<file path="src/rtl/wr_dest_pkg.sv">
// Shared constants for the write-destination pipeline: register numbers and source indices.
// Latency: n/a (constants only).
// Backpressure: n/a.
package wr_dest_pkg;
    localparam int ADDR_W_DEF = 5;
    localparam int REG_ZERO   = 0;
    localparam int REG_SP     = 29;
    localparam int REG_RA     = 31;
    localparam int SRC_RT     = 0;
    localparam int SRC_RD     = 1;
    localparam int SRC_RA     = 2;
    localparam int SRC_SP     = 3;
endpackage

</file>
<file path="src/rtl/wr_dest_stage.sv">
// One in-flight destination slot: {valid, addr} register with clear/hold/load.
// Latency: 1 cycle from load inputs to outputs.
// Backpressure: hold freezes the slot; clear wins over hold.
module wr_dest_stage #(
    parameter int ADDR_W = 5
) (
    input  logic              clk,
    input  logic              reset_n,
    input  logic              hold,
    input  logic              clear,
    input  logic              load_vld,
    input  logic [ADDR_W-1:0] load_addr,
    output logic              vld,
    output logic [ADDR_W-1:0] addr
);
    always_ff @(posedge clk or negedge reset_n) begin
        if (!reset_n) begin
            vld  <= 1'b0;
            addr <= '0;
        end else if (clear) begin
            vld  <= 1'b0;
            addr <= '0;
        end else if (!hold) begin
            vld  <= load_vld;
            addr <= load_addr;
        end
    end
endmodule

</file>
<file path="src/rtl/wr_dest_pipe.sv">
// Write-register destination select plus DEPTH-stage in-flight tracker with RAW hazard query.
// Latency: issue visible on wr_* after 1 edge, on wb_* after DEPTH edges; hazards combinational.
// Backpressure: stall holds every stage; flush clears all. Option: WR_ZERO_SUPPRESS_EN.
module wr_dest_pipe
    import wr_dest_pkg::*;
#(
    parameter int ADDR_W  = ADDR_W_DEF,
    parameter int NUM_SRC = 4,
    parameter int SEL_W   = $clog2(NUM_SRC),
    parameter int DEPTH   = 3
) (
    input  logic                      clk,
    input  logic                      reset_n,
    input  logic [NUM_SRC*ADDR_W-1:0] src_addr,
    input  logic [SEL_W-1:0]          sel,
    input  logic                      wr_req,
    input  logic                      stall,
    input  logic                      flush,
    input  logic [ADDR_W-1:0]         rs_q,
    input  logic [ADDR_W-1:0]         rt_q,
    output logic [ADDR_W-1:0]         wr_addr,
    output logic                      wr_valid,
    output logic [ADDR_W-1:0]         wb_addr,
    output logic                      wb_valid,
    output logic                      hazard_rs,
    output logic                      hazard_rt,
    output logic                      sel_err
);
    logic              issue;
    logic              sel_ok;
    logic [ADDR_W-1:0] pick;
    logic              pick_live;
    logic              rs_live;
    logic              rt_live;
    logic              in_vld;
    logic [ADDR_W-1:0] in_addr;
    logic              stg_vld  [DEPTH];
    logic [ADDR_W-1:0] stg_addr [DEPTH];

    assign issue  = wr_req && !stall && !flush;
    assign sel_ok = int'(sel) < NUM_SRC;

    // Out-of-range selectors fall back to source 0.
    always_comb begin
        pick = src_addr[ADDR_W-1:0];
        for (int i = 1; i < NUM_SRC; i++) begin
            if (sel == SEL_W'(i)) pick = src_addr[i*ADDR_W +: ADDR_W];
        end
    end

`ifdef WR_ZERO_SUPPRESS_EN
    assign pick_live = (pick != ADDR_W'(REG_ZERO));
    assign rs_live   = (rs_q != ADDR_W'(REG_ZERO));
    assign rt_live   = (rt_q != ADDR_W'(REG_ZERO));
`else
    assign pick_live = 1'b1;
    assign rs_live   = 1'b1;
    assign rt_live   = 1'b1;
`endif

    // Invalid entries always carry address 0 so they can never alias a real register.
    assign in_vld  = issue && pick_live;
    assign in_addr = in_vld ? pick : '0;

    for (genvar k = 0; k < DEPTH; k++) begin : g_stage
        logic              ld_vld;
        logic [ADDR_W-1:0] ld_addr;
        if (k == 0) begin : g_head
            assign ld_vld  = in_vld;
            assign ld_addr = in_addr;
        end else begin : g_body
            assign ld_vld  = stg_vld[k-1];
            assign ld_addr = stg_addr[k-1];
        end
        wr_dest_stage #(.ADDR_W(ADDR_W)) u_stage (
            .clk       (clk),
            .reset_n   (reset_n),
            .hold      (stall),
            .clear     (flush),
            .load_vld  (ld_vld),
            .load_addr (ld_addr),
            .vld       (stg_vld[k]),
            .addr      (stg_addr[k])
        );
    end

    always_ff @(posedge clk or negedge reset_n) begin
        if (!reset_n) sel_err <= 1'b0;
        else          sel_err <= issue && !sel_ok;
    end

    always_comb begin
        hazard_rs = 1'b0;
        hazard_rt = 1'b0;
        for (int k = 0; k < DEPTH; k++) begin
            if (stg_vld[k] && stg_addr[k] == rs_q && rs_live) hazard_rs = 1'b1;
            if (stg_vld[k] && stg_addr[k] == rt_q && rt_live) hazard_rt = 1'b1;
        end
    end

    assign wr_addr  = stg_addr[0];
    assign wr_valid = stg_vld[0];
    assign wb_addr  = stg_addr[DEPTH-1];
    assign wb_valid = stg_vld[DEPTH-1];
endmodule

</file>
<file path="config.mk">
export PLATFORM = ihp-sg13g2
export DESIGN_NAME = wr_dest_pipe
export DESIGN_NICKNAME = d
export VERILOG_FILES = /design/src/rtl/wr_dest_pkg.sv /design/src/rtl/wr_dest_stage.sv /design/src/rtl/wr_dest_pipe.sv
export SDC_FILE = /design/constraint.sdc
export NUM_CORES = 1
export LEC_CHECK = 0
export ABC_AREA = 1
export BUFFER_PORTS_ARGS = -buffer_cell sg13g2_buf_1
export CORE_UTILIZATION = 47
export CTS_CLUSTER_DIAMETER = 40
export DETAILED_ROUTE_END_ITERATION = 16
export PLACE_DENSITY = 0.78
export REMOVE_ABC_BUFFERS = 1
export SYNTH_ARGS = -nofsm -noshare
export SYNTH_HDL_FRONTEND = slang
export SYNTH_SLANG_ARGS = --single-unit
</file>
<file path="constraint.sdc">
create_clock -name clk -period 0.8 [get_ports clk]
set_clock_uncertainty 0.1 [all_clocks]
set_input_delay 0.16 -clock clk [delete_from_list [all_inputs] [get_ports clk]]
set_output_delay 0.16 -clock clk [all_outputs]
set_load 0.02 [all_outputs]
</file>
==> flow_metrics.env, run 1 <==
export IMPL_violations="setup timing"
export IMPL_syn_inst=198
export IMPL_post_place_ws_ns=-0.242
export IMPL_worstSetupStartpointType="flop"
export IMPL_finalCritPeriodShare_pct=142
export IMPL_cts_sinks=18
export IMPL_r2r_cells=5
export IMPL_placed_cells=287
export IMPL_r2r_end="g_stage[0].u_stage.addr[0]$_DFFE_PN0P_"
export IMPL_drc=0
export IMPL_fmax_ghz=0.879
export IMPL_critical_path_max_fanout=4
export IMPL_max_cap_violations=0
export IMPL_yosys_cell_types_count=20
export IMPL_grt_ovfl_total=0
export IMPL_rr_startpoint="g_stage[0].u_stage.addr[0]$_DFFE_PN0P_"
export IMPL_layout_common_cells="buf_1, nand2_1, inv_1, o21ai_1, nor2_1"
export IMPL_ys_warnings_count=1
export IMPL_insertion_delay_ns=0.19
export IMPL_required_ns=0.54
export IMPL_layout_setup_ws_ns=-0.337
export IMPL_netlist_top_cells_area="dfrbpq_1, nand2_1, o21ai_1"
export IMPL_grt_max_degree=9
export IMPL_peakVddDrop_mv=4.17
export IMPL_status="finished, violations left"
export IMPL_crit_type="flop to output pin"
export IMPL_drv_fanout=0
export IMPL_drv_slew=0
export IMPL_grt_setup_unrepaired="yes"
export IMPL_power_total_mw=2.13
export IMPL_finalSetupViolations=11
export IMPL_finalWeightedCongestion=0.576
export IMPL_r2r_slack_ns=0.03
export IMPL_portBuffers=50
export IMPL_cts_tree="done"
export IMPL_vias=1581
export IMPL_path_clk_slew_ns=0.04
export IMPL_tightest_slew_ns=0.198
export IMPL_cts_buffers=5
export IMPL_min_from="src_addr[0]"
export IMPL_finalInstanceArea_mm2=0.00362
export IMPL_routed_wl_um=6150
export IMPL_postPlaceCellArea_mm2=0.00310
export IMPL_final_common_cell="buf_1"
export IMPL_fp_coreArea_mm2=0.00483
export IMPL_cts_root_buf="buf_4"
export IMPL_io_pins=52
export IMPL_drtAntennaViolNets=0
export IMPL_holdWs_ns=0.0784
export IMPL_track_usage_pct=7.54
export IMPL_drive_above_1_share_pct=22.7
export IMPL_grt_first_pass_wirelength_um=9180
export IMPL_wl_per_cell_um=20.2
export IMPL_via_per_inst=5.20
export IMPL_dp_hpwl_um=4600
export IMPL_powerDensity_mw_per_mm2=589
export IMPL_drtIter0Drc=86
export IMPL_fin_cells=304
export IMPL_antenna_found_initial=0
export IMPL_fp_row_count=18
export IMPL_synth_top_cell_area_share_pct=36.6
export IMPL_finalHoldViolCount=0
export IMPL_grt_pass1_vias=1503
export IMPL_start_util_pct=49.8
export IMPL_arrival_ns=0.88
export IMPL_die_h_um=107
export IMPL_num_antenna_cells=0
export IMPL_tap_cell_count=0
export IMPL_syn_area_mm2=0.00241
export IMPL_first_pass_iters=4
export IMPL_ys_seq_elements=18
export IMPL_min_to="g_stage[0].u_stage.addr[0]$_DFFE_PN0P_"
export IMPL_synth_seq_area_share_pct=36.6
export IMPL_syn_avg_cell_area_um2=12.2
export IMPL_hold_class="input pin to flop"
export IMPL_endpoint_kind="output pin"
export IMPL_netlist_top_cell_by_area="dfrbpq_1"
export IMPL_relSlewSlack_pct=92.1
export IMPL_areaGrowthSynthToFinish_pct=50.2
export IMPL_dieArea_mm2=0.0114
export IMPL_nets=341
export IMPL_holdPathStages=3
export IMPL_crit_path_start="g_stage[0].u_stage.addr[3]$_DFFE_PN0P_"
export IMPL_h_tree_depth=2
export IMPL_die_w_um=107
export IMPL_p_leak_nw=110
export IMPL_final_min_clock_period_ns=1.14
export IMPL_synth_flop_cell="dfrbpq_1"
export IMPL_clk_path_buf_depth=2
## metal layers
layer | global-route usage (%) | vias up | routed length (µm)
Metal1 | - | 834 | -
Metal2 | 19.8 | 712 | 3270
Metal3 | 11.4 | 35 | 2680
Metal4 | 0 | 0 | 197
Metal5 | 0 | - | 0
## kinds of logic after synthesis
group,synth area share (%)
flip-flops,36.6
buffers and inverters,9.26
other,0.301
XOR/XNOR,11.4
AND/OR/NAND/NOR,30.9
AO/OA/AOI/OAI,11.4
## registers in the layout, indices dropped and copies added, names as in the netlist
name	flops
g_stage.u_stage.vld	3
g_stage.u_stage.addr	15
## worst max path at each step
stage                     slack, ns  cells past startpoint   endpoint
after floorplan               -0.11                      5  hazard_rt
after global placement        -0.25                      8  hazard_rt
after detailed placement      -0.24                      8  hazard_rt
after CTS                     -0.33                      6  hazard_rt
after global routing          -0.40                      7  hazard_rs
final                         -0.34                      6  hazard_rt
## area by class of cell
type | instances | area (µm²)
clock buffer | 5 | 72.6
sequential | 18 | 911
timing repair buffer | 103 | 1120
multi-input combinational | 147 | 1330
tie | 1 | 7.26
clock inverter | 2 | 10.9
fill | 213 | 1220
inverter | 28 | 163
## worst max-delay path, stage by stage (launching register included)
cell and delay, ns:
dfrbpq_2 0.22, xnor2_1 0.10, nand2_1 0.08, nor2_2 0.07
nand2_1 0.06, nand3_1 0.05, buf_2 0.11
## stage by stage
step,util [%],TNS (ns)
6_report,74.8,-0.859
5_1_grt,74.8,-1.45
4_1_cts,71.3,-0.939
3_5_place_dp,64.0,-1.62
3_3_place_gp,64.0,-1.36
2_1_floorplan,-,-0.569
## Yosys cell counts (2+ instances only)
cell	instances
nand3_1	9
xnor2_1	10
dfrbpq_1	18
xor2_1	9
buf_1	2
o21ai_1	21
a21oi_1	8
nor2b_1	2
nand2_1	61
inv_1	27
nor2_1	22
## what timing repair did
action | in CTS | in global routing
setup buffers | 2 | 11
resized for setup | 52 | 21
hold buffers | 0 | 0
setup endpoints to repair | 14 | 13
pin swaps | 3 | 7
## power breakdown
part	total (mW)	switching [mW]	internal (mW)
clock network	0.461	0.224	0.237
registers	1.28	0.0204	1.26
logic	0.394	0.187	0.206
No activity file was read; power rests on OpenSTA's default activity.
==> inputs of run 2 (changes only) <==
CORE_UTILIZATION = 34   (was 47)
GPL_TIMING_DRIVEN = 1   (was default)
PLACE_DENSITY = default   (was 0.78)
==> flow_metrics.env, run 2 (synthesis gave the netlist of run 1 again) <==
export IMPL_status="finished, violations left"
export IMPL_violations="setup timing"
export IMPL_r2r_end="g_stage[0].u_stage.vld$_DFFE_PN0P_"
export IMPL_layout_setup_ws_ns=-0.340
export IMPL_r2r_cells=4
export IMPL_num_antenna_cells=0
export IMPL_cts_hold_buffers=0
export IMPL_cts_sinks=18
export IMPL_rr_startpoint="g_stage[0].u_stage.vld$_DFFE_PN0P_"
export IMPL_wl_per_cell_um=19.7
export IMPL_finalSetupViolations=9
export IMPL_antenna_found_initial=0
export IMPL_top_register="g_stage.u_stage.addr"
export IMPL_first_pass_iters=4
export IMPL_p_leak_nw=209
export IMPL_drive_above_1_share_pct=22.4
export IMPL_fp_row_count=21
export IMPL_worstSetupStartpointType="flop"
export IMPL_die_h_um=119
export IMPL_grt_max_degree=9
export IMPL_critical_path_max_fanout=4
export IMPL_largest_register_ffs=15
export IMPL_areaGrowthSynthToFinish_pct=46.2
export IMPL_holdWs_ns=0.0929
export IMPL_r2r_slack_ns=0.08
export IMPL_layout_common_cells="buf_1, nand2_1, inv_1, o21ai_1, nor2_1"
export IMPL_h_tree_depth=2
export IMPL_hold_class="input pin to flop"
export IMPL_min_from="src_addr[0]"
export IMPL_drv_slew=0
export IMPL_postPlaceCellArea_mm2=0.00303
export IMPL_post_place_ws_ns=-0.236
export IMPL_cp_endpoint="hazard_rt"
export IMPL_grt_first_pass_wirelength_um=9480
export IMPL_fmax_ghz=0.877
export IMPL_required_ns=0.54
export IMPL_largest_registers="g_stage.u_stage.addr x15, g_stage.u_stage.vld x3"
export IMPL_arrival_ns=0.88
export IMPL_finalWeightedCongestion=0.565
export IMPL_path_cells="inv_1, o21ai_1, nor2_1, nand2_2, nand3_1, buf_2"
export IMPL_drtAntennaViolNets=0
export IMPL_fill_cells=420
export IMPL_vias=1461
export IMPL_tightest_slew_ns=0.152
export IMPL_cts_tree="done"
export IMPL_worst_path_buf_inv=2
export IMPL_path_clk_slew_ns=0.04
export IMPL_routed_wl_um=5970
export IMPL_grt_pass1_vias=1561
export IMPL_dieArea_mm2=0.0142
export IMPL_final_min_clock_period_ns=1.14
export IMPL_fp_coreArea_mm2=0.00663
export IMPL_track_usage_pct=5.96
export IMPL_grt_ovfl_total=0
export IMPL_crit_family="flip-flops"
export IMPL_crit_path_max_incr_delay_ns=0.21
export IMPL_crit_path_start="g_stage[0].u_stage.addr[1]$_DFFE_PN0P_"
export IMPL_max_cap_violations=0
export IMPL_crit_type="flop to output pin"
export IMPL_relSlewSlack_pct=93.9
export IMPL_via_per_inst=4.82
export IMPL_grt_setup_unrepaired="yes"
export IMPL_peakVddDrop_mv=5.22
export IMPL_endpoint_kind="output pin"
export IMPL_start_util_pct=36.3
export IMPL_insertion_delay_ns=0.18
export IMPL_final_common_cell="buf_1"
export IMPL_tap_cell_count=0
export IMPL_cts_buffers=5
export IMPL_cts_root_buf="buf_4"
export IMPL_utilization_pct=53.1
export IMPL_die_w_um=119
export IMPL_nets=340
export IMPL_drc=0
export IMPL_finalHoldViolCount=0
export IMPL_drv_fanout=0
export IMPL_cp_num_cells=6
export IMPL_clk_path_buf_depth=2
export IMPL_powerDensity_mw_per_mm2=596
export IMPL_drtIter0Drc=87
export IMPL_io_pins=52
export IMPL_finalCritPeriodShare_pct=143
export IMPL_tns_ns=-0.891
export IMPL_dp_hpwl_um=4720
export IMPL_portBuffers=50
export IMPL_crit_slowest_cell="dfrbpq_2"
export IMPL_finalInstanceArea_mm2=0.00352
-- run 2: stage by stage --
step,std cells,total power [mW]
final,303,2.10
after global routing,303,2.20
after CTS,294,2.08
after detailed placement,286,1.57
after global placement,286,1.57
after floorplan,194,1.42
-- run 2: power breakdown --
group / internal [mW] / switching (mW)
combinational: 0.187 / 0.184
clock: 0.237 / 0.212
sequential: 1.26 / 0.0195
total: 1.68 / 0.416
-- run 2: how the worst min path moves through the flow --
stage                                                  end  slack, ns  cells after the start
floorplan           g_stage[0].u_stage.addr[0]$_DFFE_PN0P_       0.16                      0
global placement    g_stage[2].u_stage.addr[2]$_DFFE_PN0P_       0.22                      2
detailed placement  g_stage[2].u_stage.addr[2]$_DFFE_PN0P_       0.23                      2
CTS                 g_stage[0].u_stage.addr[0]$_DFFE_PN0P_       0.09                      3
global route        g_stage[0].u_stage.addr[1]$_DFFE_PN0P_       0.10                      1
finish              g_stage[0].u_stage.addr[0]$_DFFE_PN0P_       0.09                      3
-- run 2: tightest hold or removal path: cells and delay by family --
kind	cells	cell delay, ns
AOI/OAI and AO/OA	2	0.13
buffers and inverters	1	0.05
-- run 2: routing by layer --
metal	GRT usage [%]	share of wire [%]	routed length, µm	up-vias
Metal3	9.81	44	2650	15
Metal1	-	-	-	831
Metal5	0	0	0	-
Metal4	0.167	2.1	124	0
Metal2	14.4	53	3190	615
-- run 2: final cells by class --
type	count	area, µm²	area share (%)
multi-input combinational	147	1360	38.5
clock inverter	2	10.9	0.309
sequential	18	911	25.9
tie	1	7.26	0.206
inverter	28	161	4.59
clock buffer	5	72.6	2.06
timing repair buffer	102	1000	28.4
-- run 2: timing repair --
item                                    4_1_cts  5_1_grt
endpoints found under the setup margin       13       19
resized for setup                            46       26
pin swaps                                     2       11
setup buffers                                 2       11
==> inputs of run 3 (changes only) <==
BUFFER_PORTS_ARGS = default   (was -buffer_cell sg13g2_buf_1)
CAP_MARGIN = 5   (was default)
CTS_BUF_LIST = sg13g2_buf_16   (was default)
DONT_BUFFER_PORTS = 1   (was default)
==> flow_metrics.env, run 3 (synthesis gave the netlist of run 1 again) <==
export IMPL_finalInstanceArea_mm2=0.00305
export IMPL_path_cells="xnor2_1, nand2_2, nor2_2, nand2_2, nand3_1, buf_4"
export IMPL_p_leak_nw=237
export IMPL_drtIter0Drc=73
export IMPL_drtAntennaViolNets=0
export IMPL_io_pins=52
export IMPL_portBuffers=0
export IMPL_grt_first_pass_wirelength_um=8740
export IMPL_drive_above_1_share_pct=18.7
export IMPL_drc=0
export IMPL_grt_setup_unrepaired="yes"
export IMPL_tightest_slew_ns=0.203
export IMPL_crit_type="flop to output pin"
export IMPL_fp_row_count=21
export IMPL_clk_path_buf_depth=2
export IMPL_r2r_cells=3
export IMPL_nets=283
export IMPL_postPlaceCellArea_mm2=0.00267
export IMPL_finalWeightedCongestion=0.605
export IMPL_path_clk_slew_ns=0.02
export IMPL_crit_slowest_cell="dfrbpq_2"
export IMPL_r2r_end="g_stage[0].u_stage.vld$_DFFE_PN0P_"
export IMPL_rr_startpoint="g_stage[0].u_stage.vld$_DFFE_PN0P_"
export IMPL_vias=1283
export IMPL_critPathMostFrequentCell="nand2_2"
export IMPL_start_util_pct=36.3
export IMPL_layout_common_cells="nand2_1, buf_1, inv_1, o21ai_1, nor2_1"
export IMPL_grt_ovfl_total=0
export IMPL_h_tree_depth=2
export IMPL_via_per_inst=5.22
export IMPL_first_pass_iters=4
export IMPL_die_h_um=119
export IMPL_relSlewSlack_pct=91.9
export IMPL_cts_tree="done"
export IMPL_fp_coreArea_mm2=0.00663
export IMPL_grt_max_degree=19
export IMPL_num_antenna_cells=0
export IMPL_finalCritPeriodShare_pct=134
export IMPL_cts_sinks=18
export IMPL_violations="setup timing"
export IMPL_required_ns=0.54
export IMPL_track_usage_pct=5.68
export IMPL_final_common_cell="nand2_1"
export IMPL_areaGrowthSynthToFinish_pct=26.4
export IMPL_drv_fanout=0
export IMPL_worstSetupStartpointType="flop"
export IMPL_crit_path_max_incr_delay_ns=0.20
export IMPL_top_register="g_stage.u_stage.addr"
export IMPL_hold_class="input pin to asynchronous set/reset pin"
export IMPL_r2r_slack_ns=0.08
export IMPL_utilization_pct=45.9
export IMPL_peakVddDrop_mv=5.41
export IMPL_routed_wl_um=5510
export IMPL_wl_per_cell_um=22.4
export IMPL_cts_buffers=5
export IMPL_tap_cell_count=0
export IMPL_antenna_found_initial=0
export IMPL_dieArea_mm2=0.0142
export IMPL_power_total_mw=2.74
export IMPL_endpoint_kind="output pin"
export IMPL_powerDensity_mw_per_mm2=901
export IMPL_die_w_um=119
export IMPL_worst_path_buf_inv=1
export IMPL_critical_path_max_fanout=3
export IMPL_final_min_clock_period_ns=1.07
export IMPL_grt_pass1_vias=1419
export IMPL_largest_register_ffs=15
export IMPL_cts_root_buf="buf_16"
export IMPL_drv_slew=0
export IMPL_fmax_ghz=0.934
export IMPL_finalSetupViolations=2
export IMPL_arrival_ns=0.81
export IMPL_status="finished, violations left"
export IMPL_crit_family="simple AND/OR/NAND/NOR gates"
export IMPL_insertion_delay_ns=0.14
export IMPL_dp_hpwl_um=4380
export IMPL_finalHoldViolCount=0
export IMPL_largest_registers="g_stage.u_stage.addr x15, g_stage.u_stage.vld x3"
export IMPL_fill_cells=429
export IMPL_max_cap_violations=0
export IMPL_layout_setup_ws_ns=-0.270
## run 3: cell types whose count changed in the layout (fill, tap and decap cells not counted), sizes merged
cell / before / now
buf: 107 / 50
## run 3: metal layers
metal	track usage [%]	part of all wire [%]	wire length, µm
Metal4	0	2.8	154
Metal3	9.30	46	2550
Metal5	0	0	0
Metal2	14.0	51	2810
## run 3: repair_timing
action / 4_1_cts / 5_1_grt
gates resized for setup: 26 / 9
setup buffers: 2 / 2
hold buffers: 0 / 0
pin swaps: 5 / 8
endpoints found under the setup margin: 4 / 3
## run 3: layout make-up
class	instances	area, µm²	share of cell area, %
clock buffer	5	227	7.44
sequential	18	907	29.8
multi-input combinational	147	1340	44.0
tie	1	7.26	0.238
clock inverter	2	10.9	0.357
timing repair buffer	45	396	13.0
inverter	28	160	5.24
## run 3: power by group
group / switching (mW) / internal (mW)
Clock: 0.330 / 0.916
Combinational: 0.119 / 0.102
Sequential: 0.0164 / 1.26
Total: 0.465 / 2.28
## run 3: stage by stage
step / TNS [ns] / instances / hold slack, ns / setup slack [ns]
finish: -0.504 / 246 / 0.0218 / -0.270
global route: -0.672 / 246 / 0.0162 / -0.343
CTS: -0.503 / 244 / 0.0206 / -0.255
detailed placement: -0.417 / 235 / 0.167 / -0.157
global placement: -0.281 / 235 / 0.167 / -0.147
floorplan: -0.569 / 194 / 0.157 / -0.113
## run 3: how the worst max path moves through the flow
stage / from / slack, ns / cells after the start / endpoint
after detailed placement: g_stage[0].u_stage.addr[2]$_DFFE_PN0P_ / -0.16 / 7 / hazard_rs
final: g_stage[2].u_stage.addr[0]$_DFFE_PN0P_ / -0.27 / 6 / hazard_rt
after global routing: g_stage[2].u_stage.vld$_DFFE_PN0P_ / -0.34 / 7 / hazard_rt
after global placement: g_stage[0].u_stage.addr[3]$_DFFE_PN0P_ / -0.15 / 6 / hazard_rt
after floorplan: g_stage[0].u_stage.addr[1]$_DFFE_PN0P_ / -0.11 / 5 / hazard_rt
after CTS: g_stage[0].u_stage.addr[2]$_DFFE_PN0P_ / -0.26 / 6 / hazard_rt
